`config.mk`:
```
export PLATFORM = ihp-sg13g2
export DESIGN_NAME = frag_scan_iterator
export DESIGN_NICKNAME = d
export VERILOG_FILES = /design/src/rtl/frag_scan_iterator.sv
export SDC_FILE = /design/constraint.sdc
export NUM_CORES = 1
export LEC_CHECK = 0
export BUFFER_PORTS_ARGS = -buffer_cell sg13g2_buf_1
export CAP_MARGIN = 0
export CORE_MARGIN = 20
export CORE_UTILIZATION = 25
export DETAILED_ROUTE_END_ITERATION = 8
export PLACE_DENSITY = 0.39
export SETUP_SLACK_MARGIN = 0.02
export SLEW_MARGIN = 20
export SYNTH_ARGS = -nofsm -noshare
export SYNTH_HDL_FRONTEND = slang
export SYNTH_SLANG_ARGS = --single-unit
```
`constraint.sdc`:
```
create_clock -name clk -period 4.2 [get_ports clk]
set_clock_uncertainty 0.2 [all_clocks]
set_input_delay 0.21 -clock clk [delete_from_list [all_inputs] [get_ports clk]]
set_output_delay 0.21 -clock clk [all_outputs]
set_load 0.1 [all_outputs]
```
`src/rtl/frag_scan_iterator.sv`:
```
// frag_scan_iterator: walks a screen-clipped bounding box emitting LANES adjacent fragments per beat.
// Define FRAG_SERPENTINE_EN for serpentine row order; the default build scans in raster order.
module frag_scan_iterator #(
  parameter int COORD_W  = 10,
  parameter int SCREEN_W = 640,
  parameter int SCREEN_H = 480,
  parameter int LANES    = 4
) (
  input  logic               clk,
  input  logic               rst,
  input  logic               nd,
  output logic               us_rfd,
  input  logic [COORD_W-1:0] min_x,
  input  logic [COORD_W-1:0] max_x,
  input  logic [COORD_W-1:0] min_y,
  input  logic [COORD_W-1:0] max_y,
  input  logic               ds_rfd,
  output logic               rdy,
  output logic [COORD_W-1:0] frag_x,
  output logic [COORD_W-1:0] frag_y,
  output logic [LANES-1:0]   lane_mask,
  output logic               last,
  output logic               box_done
);
  localparam logic [COORD_W-1:0] XM = COORD_W'(SCREEN_W - 1);
  localparam logic [COORD_W-1:0] YM = COORD_W'(SCREEN_H - 1);
  localparam logic [COORD_W-1:0] STEP = COORD_W'(LANES);
  typedef enum logic [1:0] {IDLE, SCAN, DONE} state_t;
  state_t state_q, state_d;
  logic live_q;
  logic [COORD_W-1:0] x_q, x_d, y_q, y_d;
  logic [COORD_W-1:0] min_x_q, min_x_d, max_x_q, max_x_d, min_y_q, min_y_d, max_y_q, max_y_d;
  logic [COORD_W-1:0] cmx, cmy;
  logic accept, xfer, row_end;
`ifdef FRAG_SERPENTINE_EN
  logic [COORD_W-1:0] xr_q, xr_d, span;
  logic odd_q, odd_d;
`endif
  assign rdy      = state_q == SCAN;
  assign us_rfd   = (state_q == IDLE) & live_q;
  assign box_done = state_q == DONE;
  assign frag_x   = x_q;
  assign frag_y   = y_q;
  always_comb begin
    cmx    = max_x > XM ? XM : max_x;
    cmy    = max_y > YM ? YM : max_y;
    accept = nd & us_rfd;
    xfer   = rdy & ds_rfd;
    for (int i = 0; i < LANES; i++)
      lane_mask[i] = rdy & (({1'b0, x_q} + (COORD_W+1)'(i)) <= {1'b0, max_x_q});
`ifdef FRAG_SERPENTINE_EN
    span    = cmx - min_x;
    row_end = odd_q ? (x_q == min_x_q) : (x_q == xr_q);
`else
    row_end = ({1'b0, x_q} + (COORD_W+1)'(LANES)) > {1'b0, max_x_q};
`endif
    last = rdy & row_end & (y_q == max_y_q);
  end
  always_comb begin
    state_d = state_q;
    x_d = x_q;
    y_d = y_q;
    min_x_d = min_x_q;
    max_x_d = max_x_q;
    min_y_d = min_y_q;
    max_y_d = max_y_q;
`ifdef FRAG_SERPENTINE_EN
    xr_d  = xr_q;
    odd_d = odd_q;
`endif
    if (accept) begin
      min_x_d = min_x;
      max_x_d = cmx;
      min_y_d = min_y;
      max_y_d = cmy;
      x_d = min_x;
      y_d = min_y;
      state_d = (min_x > cmx || min_y > cmy) ? DONE : SCAN;
`ifdef FRAG_SERPENTINE_EN
      // Start of odd rows: the last whole-group origin, (G-1)*LANES past min_x
      xr_d  = min_x + ((span >> $clog2(LANES)) << $clog2(LANES));
      odd_d = 1'b0;
`endif
    end else if (state_q == DONE) begin
      state_d = IDLE;
    end else if (xfer) begin
      if (last) begin
        state_d = DONE;
      end else if (row_end) begin
        y_d = y_q + 1'b1;
`ifdef FRAG_SERPENTINE_EN
        x_d   = odd_q ? min_x_q : xr_q;
        odd_d = ~odd_q;
`else
        x_d = min_x_q;
`endif
      end else begin
`ifdef FRAG_SERPENTINE_EN
        x_d = odd_q ? x_q - STEP : x_q + STEP;
`else
        x_d = x_q + STEP;
`endif
      end
    end
  end
  always_ff @(posedge clk or negedge rst) begin
    if (!rst) begin
      state_q <= IDLE;
      live_q  <= 1'b0;
      x_q     <= '0;
      y_q     <= '0;
      min_x_q <= '0;
      max_x_q <= '0;
      min_y_q <= '0;
      max_y_q <= '0;
`ifdef FRAG_SERPENTINE_EN
      xr_q  <= '0;
      odd_q <= 1'b0;
`endif
    end else begin
      state_q <= state_d;
      live_q  <= 1'b1;
      x_q     <= x_d;
      y_q     <= y_d;
      min_x_q <= min_x_d;
      max_x_q <= max_x_d;
      min_y_q <= min_y_d;
      max_y_q <= max_y_d;
`ifdef FRAG_SERPENTINE_EN
      xr_q  <= xr_d;
      odd_q <= odd_d;
`endif
    end
  end
endmodule
```
-- Yosys cells after proc, flatten, opt, wreduce, memory -nomap -nowiden
Cells that the tools add are included.
- bits in registers: 53
- input bits: 44
- output and inout port bits: 28
- logic and storage cells: 62
- add/subtract/negate cells: 6
- magnitude comparators: 9
- eq/ne operators: 5
- mux-type cells: 17
- bitwise operators: 9
- reductions and logical operators: 9
- operators with widths (operator ; number):
    $mux W10 ; 12
    $le A11 B10 Y1 ; 3
    $add A10 B2 Y11 const B ; 2
    $gt A10 B10 Y1 ; 2
    $add A10 B1 Y11 const B ; 1
    $add A10 B3 Y11 const B ; 1
    $gt A11 B10 Y1 ; 1
    $add A10 B1 Y10 const B ; 1
    $add A10 B3 Y10 const B ; 1
    $eq A10 B10 Y1 ; 1
    $gt A10 B10 Y1 const B ; 1
    $gt A10 B9 Y1 const B ; 1
    $le A10 B10 Y1 ; 1
    $mux W2 ; 5
    $and A1 B1 Y1 ; 9
    $reduce_bool A3 Y1 ; 2
    $ne A2 B1 Y1 const B ; 2
    $reduce_and A4 Y1 ; 1
    $reduce_bool A2 Y1 ; 2
    $reduce_and A3 Y1 ; 1
    $eq A2 B1 Y1 const B ; 1
    $eq A2 B2 Y1 const B ; 1
    $logic_not A2 Y1 ; 1
    $reduce_and A2 Y1 ; 1
    $logic_or A1 B1 Y1 ; 1

-- Depth between registers and ports, before layout
Gate-level depths: netlist of run 1.
- depth after elaboration: 8
- mapped depth: 14
- mapped depth without buffers: 9

-- Least setup slack after synthesis of run 1
Ideal clock, no wire load.
- kind: flip-flop to flip-flop
- start: register x_q[4] (netlist: frag_x[4])
- end: register state_q[0]
- library setup time: 0.119 ns
- arrival time: 2.483 ns
- data required time: 3.881 ns
- slack: 1.397 ns
- stages on the path, launching flop included: 12
- cell sequence: dfrbpq_1 > nand4_1 > buf_4 > nor2_2 > nor3_2 > or4_1 > nor2b_1 > a21o_2 > buf_8 > nor2_1 > nand2_1 > a21o_1
- cells in the longest elaborated chain, start to end: 6
- ends and longest elaborated chain (element ; line ; RTL):
    start: declaration ; 31 ; logic [COORD_W-1:0] x_q, x_d, y_q, y_d;
    start signal: assignment ; 110 ; x_q <= '0;
    start signal: assignment ; 123 ; x_q <= x_d;
    $add A10 B3 Y11 ; 55 ; row_end = ({1'b0, x_q} + (COORD_W+1)'(LANES)) > {1'b0, max_x_q};
    $gt A11 B10 Y1 ; 55 ;
    $and A1 B1 Y1 (2 in series) ; 57 ; last = rdy & row_end & (y_q == max_y_q);
    named net last ; 22 ; output logic last,
    $reduce_bool A3 Y1 (no source line) ; - ;
    $reduce_and A2 Y1 (no source line) ; - ;
    end signal: assignment ; 121 ; state_q <= state_d;
    end: declaration ; 29 ; state_t state_q, state_d;
The timed path passes the listed nets, and every way through them passes these cells.
A chain may end at the register's enable or synchronous reset.

-- Worst setup path after layout of run 1
- start: register x_q[2] (netlist: frag_x[2])
- end: output lane_mask[3]
- cells in the longest elaborated chain, start to end: 3
- ends and longest elaborated chain (element ; line ; RTL):
    $add A10 B2 Y11 ; 50 ; lane_mask[i] = rdy & (({1'b0, x_q} + (COORD_W+1)'(i)) <= {1'b0, max_x_q});
    $le A11 B10 Y1 ; 50 ;
    $and A1 B1 Y1 ; 50 ;
    end: declaration ; 21 ; output logic [LANES-1:0] lane_mask,
No other way between the ends.

==> results.json, run 1 <==
{
  "synth_flop_type": "sg13g2_dfrbpq_1",
  "n_tap_cell": 0,
  "synth.distinct_cells": 35,
  "mappedNetlistNets": 668,
  "post-route-min-period_ps": 3050,
  "p_leak_nw": 1420,
  "min-delay-path-class": "in -> reg",
  "fp.dieArea_mm2": 0.0484,
  "antenna_found_initial": 0,
  "synth-seq-cells": 52,
  "globalplace.congestion": 0.537,
  "ys_top_cells_by_area": "sg13g2_dfrbpq_1 31%, sg13g2_o21ai_1 8.5%, sg13g2_mux2_1 5.2%, sg13g2_nand2_1 4.9%, sg13g2_nor2_1 4.8%",
  "wirelength_um": 21600,
  "layout-drive-gt1-share_pct": 2.70,
  "worst_setup_path_end_kind": "primary output",
  "clock_insertion_delay_at_the_later_pin_of_the_skew_report_ps": 180,
  "routed_wire_length_per_instance_um": 30.7,
  "die_w_um": 220,
  "worst-slew-pin-transition_ps": 446,
  "cts.clk_slew.worst_paths_ps": 30,
  "postCtsSetupRepairBufs": 0,
  "finalSetupTns_ps": 0,
  "status": "finished, final reports clean",
  "muxShareOfSynthArea_pct": 5.15,
  "min-delay-start": "max_y[3]",
  "finalInstanceArea_mm2": 0.00867,
  "globalRouteOverflowTotal": 0,
  "timing.setup.critical_path_class": "reg -> out",
  "vias_per_cell": 6.43,
  "power.density_cell_area_mw_per_mm2": 382,
  "postRouteAntennaNets": 0,
  "multi_input_area_mm2": 0.00472,
  "floorplan.initialDensity_pct": 25.9,
  "hold_path_end": "max_y_q[3]$_DFFE_PN0P_",
  "vias": 4530,
  "areaGrowthSynthToFinish_pct": 7.10,
  "dieHeight_um": 220,
  "core.rowCount": 46,
  "worst_ep_arrival_time_ps": 2640,
  "max_slew_violation_count": 0,
  "final_hold_vio_count": 0,
  "hold-path-cell-count": 3,
  "seq_area_frac_synth_pct": 31.5,
  "synth-warning-count": 1,
  "finalSetupViolCount": 0,
  "critical_path.reg2reg.endpoint": "frag_y[8]$_DFFE_PN0P_",
  "timing.max_slew.rel_slack_pct": 82.2,
  "worstRegToRegCells": 14,
  "post_synth_xor_area_fraction_pct": 4.84,
  "place_area_mm2": 0.00839,
  "grtUsageTotal_pct": 5.99,
  "antenna_cells_inserted": 0,
  "internal-power_mw": 1.75,
  "tritoncts": "built",
  "number_of_max_fanout_violations_in_the_final_report": 0,
  "rrSetupSlack_ps": 1280,
  "max_clock_freq_mhz": 328,
  "grt_pass1_vias": 4712,
  "synth_most_common_cell": "sg13g2_o21ai_1",
  "synth_simple_gate_area_share_pct": 27.3,
  "area_share_of_the_largest_cell_type_after_synthesis_pct": 31.5,
  "cts_max_level": 3,
  "top_level_ports": 72,
  "sequentialPowerShare_pct": 34.5,
  "synth_top_cell_by_area": "sg13g2_dfrbpq_1",
  "synth_top_cells_by_count": "76 x sg13g2_o21ai_1, 55 x sg13g2_nand2_1, 53 x sg13g2_nor2_1, 52 x sg13g2_dfrbpq_1, 41 x sg13g2_inv_1",
  "clock_power_share_pct": 8.9,
  "switching_share_pct": 47.2,
  "detailedRoute.firstIterationViolations": 247,
  "sequential_cell_area_mm2": 0.00255,
  "cts.sink_count": 52,
  "p_comb_share_pct": 56.6,
  "largest_family_of_logic_cells_by_synthesized_area": "simple AND/OR/NAND/NOR gates",
  "grt_setup_unrepaired": "false",
  "root_buffer": "sg13g2_buf_8",
  "final_net_count": 747,
  "floorplan.core_area_mm2": 0.0312,
  "regToRegStartpoint": "frag_x[2]$_DFFE_PN0P_",
  "cts_made_buffers": 9,
  "startpoint_type_of_the_worst_setup_path": "flop",
  "synth_area_per_cell_um2": 13.0,
  "route.detailed.drc": 0,
  "place_hpwl_um": 17900,
  "post_synth_inst_count": 624,
  "required_ps": 3790,
  "final.period_utilization_pct": 72.6,
  "wire_length_of_the_first_global_routing_pass_um": 32900,
  "mappedNetlistArea_mm2": 0.00810,
  "first_pass_iters": 4,
  "port-buffer-count": 71,
  "cts_buffer_depth": 2,
  "synth-compound-area-share_pct": 21.0,
  "filler_cell_count": 2221,
  "critPathMaxFanout": 8,
  "grt_max_degree": 9,
  "worst_ir_drop_vdd_mv": 3.18,
  "power.net_switching_mw": 1.57,
  "max_cap_viol_count": 0
}
==> critical path: stages, from the launching register on <==
cell	delay, ps
sg13g2_dfrbpq_1	250
sg13g2_buf_1	190
sg13g2_buf_1	170
sg13g2_buf_1	160
sg13g2_nand2_2	150
sg13g2_mux2_1	160
sg13g2_o21ai_1	100
sg13g2_a221oi_1	70
sg13g2_a221oi_1	370
sg13g2_a21oi_1	300
sg13g2_a21oi_1	150
sg13g2_buf_1	390
==> power by group through the flow <==
stage	sequential, mW	combinational, mW	clock, mW
after CTS	1.15	1.89	0.300
final	1.14	1.88	0.294
after floorplan	1.36	1.34	0
after detailed placement	1.16	1.88	0
after global routing	1.18	2.05	0.318
after global placement	1.15	1.89	0
==> final cells by class <==
class	count	area share, %
Multi-Input combinational cell	472	54.4
Inverter	43	2.74
Timing Repair Buffer	124	10.7
Tie cell	1	0.0837
Sequential cell	52	29.4
Clock buffer	9	2.45
Clock inverter	4	0.251
==> cell families (layout without fill, tap and decap cells) <==
group / after synthesis / in the layout
XOR/XNOR: 27 / 27
multiplexers: 23 / 23
AND/OR/NAND/NOR: 255 / 255
flip-flops: 52 / 52
AO/OA/AOI/OAI: 167 / 167
other: 1 / 1
buffers and inverters: 99 / 180
==> sequential cells by signal (all words and copies together) (netlist names) <==
signal   flops
frag_y      10
live_q       1
frag_x      10
max_x_q     10
max_y_q      9
state_q      2
min_x_q     10
==> worst max path at each step <==
stage,startpoint,end,slack (ps),depth (start not counted)
after floorplan,frag_x[4]$_DFFE_PN0P_,state_q[0]$_DFFE_PN0P_,1400,11
after global placement,frag_x[2]$_DFFE_PN0P_,lane_mask[3],1470,11
after detailed placement,frag_x[2]$_DFFE_PN0P_,frag_y[8]$_DFFE_PN0P_,1330,14
after CTS,frag_x[2]$_DFFE_PN0P_,lane_mask[3],1130,11
after global routing,frag_x[2]$_DFFE_PN0P_,lane_mask[3],850,11
final,frag_x[2]$_DFFE_PN0P_,lane_mask[3],1150,11
==> per-stage QoR <==
stage	hold WS (ps)	utilization [%]	instances	total power [mW]	setup slack, ps
after floorplan	64.9	-	624	2.70	1400
after global placement	80.7	26.9	689	3.04	1470
after detailed placement	84.5	26.9	689	3.04	1330
after CTS	13.0	27.8	705	3.34	1130
after global routing	40.9	27.8	705	3.55	848
final	28.1	27.8	705	3.32	1150
==> layout by cell type, fill, tap and decap left out, types with 23 or more instances in the layout <==
master / n
sg13g2_buf_1: 121
sg13g2_o21ai_1: 76
sg13g2_nand2_1: 55
sg13g2_nor2_1: 53
sg13g2_dfrbpq_1: 52
sg13g2_inv_1: 45
sg13g2_a21oi_1: 39
sg13g2_nand3_1: 27
sg13g2_mux2_1: 23
sg13g2_a22oi_1: 23
==> per-layer routing <==
layer	wire, um	track usage, %
Metal3	9760	9.41
Metal2	11500	15.1
Metal5	0	0
Metal4	422	0.0458
==> repair_timing <==
action	4_1_cts	5_1_grt
hold endpoints to repair	3	0
gates resized for setup	0	0
hold buffers	3	0
Power figures use the tool's default switching activity.
==> inputs of run 2 (changes only) <==
--- a/config.mk
+++ b/config.mk
@@ -10,7 +10,7 @@
 export CORE_MARGIN = 20
 export CORE_UTILIZATION = 25
 export DETAILED_ROUTE_END_ITERATION = 8
-export PLACE_DENSITY = 0.39
+export PLACE_DENSITY = 0.4
 export SETUP_SLACK_MARGIN = 0.02
 export SLEW_MARGIN = 20
 export SYNTH_ARGS = -nofsm -noshare
==> constraint.sdc (replaced) <==
create_clock -name clk -period 2.5 [get_ports clk]
set_clock_uncertainty 0.2 [all_clocks]
set_input_delay 0.125 -clock clk [delete_from_list [all_inputs] [get_ports clk]]
set_output_delay 0.125 -clock clk [all_outputs]
set_load 0.1 [all_outputs]
==> run 2 against run 1 <==
Compared with the run above:
- cell count increased by 5.7%
- die area unchanged
- critical path depth rose by 1
- flip-flop and latch count stayed put
- combinational power up 77%
- first-iteration DRC count up 4.9%
- via count up 5.1%
- register-to-register slack worse by 1000 ps
- final area up 7.2%
- total power rose by 74%
- largest power group unchanged
==> results.json, run 2 (synthesis results as in run 1) <==
{
  "max_clock_freq_mhz": 432,
  "vias_per_cell": 6.39,
  "areaGrowthSynthToFinish_pct": 14.9,
  "grt_setup_unrepaired": "true",
  "pre_cts_slack_ps": 239,
  "final.period_utilization_pct": 92.5,
  "fp.dieArea_mm2": 0.0484,
  "globalRouteOverflowTotal": 0,
  "clock_insertion_delay_at_the_later_pin_of_the_skew_report_ps": 180,
  "startpoint_type_of_the_worst_setup_path": "flop",
  "place_hpwl_um": 17900,
  "p_leak_nw": 1400,
  "max_cap_viol_count": 0,
  "cts_made_buffers": 9,
  "layout-drive-gt1-share_pct": 5.37,
  "top_level_ports": 72,
  "grt_max_degree": 9,
  "final_net_count": 784,
  "timing.setup.critical_path_class": "reg -> out",
  "place_area_mm2": 0.00861,
  "finalSetupViolCount": 0,
  "grt_pass1_vias": 4871,
  "worst_ir_drop_vdd_mv": 9.42,
  "route.detailed.drc": 0,
  "status": "finished, final reports clean",
  "hold-path-cell-count": 3,
  "finalInstanceArea_mm2": 0.00930,
  "globalplace.congestion": 0.537,
  "cts.clk_slew.worst_paths_ps": 30,
  "worst-slew-pin-transition_ps": 444,
  "max_slew_violation_count": 0,
  "detailedRoute.firstIterationViolations": 259,
  "timing.final.ws_setup_ps": 187,
  "port-buffer-count": 71,
  "timing.max_slew.rel_slack_pct": 82.3,
  "cts_max_level": 3,
  "layout.cells.non_filler": 745,
  "antenna_found_initial": 0,
  "grtUsageTotal_pct": 6.02,
  "critPathMaxFanout": 8,
  "floorplan.initialDensity_pct": 25.9,
  "routed_wire_length_per_instance_um": 29.0,
  "most-common-layout-cells": "129 x sg13g2_buf_1, 76 x sg13g2_o21ai_1, 55 x sg13g2_nand2_1, 51 x sg13g2_nor2_1",
  "worst_setup_path_end_kind": "primary output",
  "first_pass_iters": 4,
  "post-route-min-period_ps": 2310,
  "wire_length_of_the_first_global_routing_pass_um": 33500,
  "power.density_cell_area_mw_per_mm2": 622,
  "core.rowCount": 46,
  "die_w_um": 220,
  "required_ps": 2170,
  "postRouteAntennaNets": 0,
  "antenna_cells_inserted": 0,
  "cts.sink_count": 52,
  "cts_buffer_depth": 2,
  "number_of_max_fanout_violations_in_the_final_report": 0,
  "floorplan.core_area_mm2": 0.0312,
  "worstRegToRegCells": 13,
  "tritoncts": "built",
  "root_buffer": "sg13g2_buf_8",
  "cells_after_dpl": 701,
  "wirelength_um": 21600,
  "final_hold_vio_count": 0,
  "n_tap_cell": 0,
  "worst_ep_arrival_time_ps": 1990,
  "layout_commonest_cell": "sg13g2_buf_1",
  "min-delay-path-class": "in -> reg",
  "dieHeight_um": 220,
  "vias": 4762
}
-- run 2: cell types whose count changed in the layout (fill, tap and decap cells not counted) --
| cell | change |
|---|---|
| sg13g2_buf_8 | +6 |
| sg13g2_nor3_2 | +1 |
| sg13g2_nor2_1 | -2 |
| sg13g2_a21oi_1 | -1 |
| sg13g2_buf_2 | +4 |
| sg13g2_nor2_2 | +2 |
| sg13g2_nor3_1 | -1 |
| sg13g2_dfrbpq_2 | +7 |
| sg13g2_buf_1 | +8 |
| sg13g2_dlygate4sd3_1 | +22 |
| sg13g2_dfrbpq_1 | -7 |
| sg13g2_a21oi_2 | +1 |
-- run 2: routing by layer --
layer | track usage [%] | routed length (um) | vias up
Metal1 | - | - | 2433
Metal2 | 15.1 | 11600 | 2252
Metal3 | 9.56 | 9700 | 77
Metal4 | 0 | 297 | 0
Metal5 | 0 | 0 | -
-- run 2: stage by stage --
step / util [%] / hold slack, ps / TNS [ps] / power (mW)
final: 29.8 / 10.3 / 0 / 5.78
after floorplan: - / 21.9 / 0 / 4.54
after global routing: 29.8 / 11.8 / -10.5 / 6.19
after global placement: 27.6 / 82.5 / 0 / 5.25
after detailed placement: 27.6 / 86.1 / 0 / 5.25
after CTS: 29.7 / 2.84 / 0 / 5.79
-- run 2: report_power, final --
part	switching, mW	internal, mW
logic	2.15	1.18
clock network	0.224	0.284
registers	0.294	1.66
total	2.67	3.11
-- run 2: path summary, 6_finish.rpt --
kind                       slack [ps]              startpoint                      to
setup / recovery                  190   frag_x[4]$_DFFE_PN0P_            lane_mask[3]
hold / removal                     10                      nd   frag_y[5]$_DFFE_PN0P_
setup reg to reg                  260   frag_x[4]$_DFFE_PN0P_   frag_y[1]$_DFFE_PN0P_
hold reg to reg                    90  max_y_q[5]$_DFFE_PN0P_  max_y_q[5]$_DFFE_PN0P_
max in group asynchronous        1460                     rst  min_x_q[0]$_DFFE_PN0P_
min in group asynchronous          90                     rst   frag_y[3]$_DFFE_PN0P_
-- run 2: layout make-up --
class                           count  area [um2]
Tie cell                            1        7.26
Timing Repair Buffer              161        1500
Fill cell                        2174       21900
Multi-Input combinational cell    472        4740
Clock inverter                      4        21.8
Inverter                           43         238
Clock buffer                       12         234
Sequential cell                    52        2560
-- run 2: repair_timing --
action,4_1_cts,5_1_grt
endpoints found under the setup margin,0,3
endpoints found under the hold margin,25,0
resized for setup,0,1
hold buffers,25,0
setup buffers,0,3
-- run 2: critical path, stage by stage, from the launching register on --
cell and delay (ps):
sg13g2_dfrbpq_2 220, sg13g2_nand4_1 150, sg13g2_buf_1 180, sg13g2_nor2_2 90, sg13g2_buf_2 110, sg13g2_nor3_2 40
sg13g2_or4_1 260, sg13g2_nor2b_1 110, sg13g2_a21oi_1 100, sg13g2_buf_2 160, sg13g2_buf_1 160, sg13g2_a21oi_2 100
sg13g2_buf_8 130
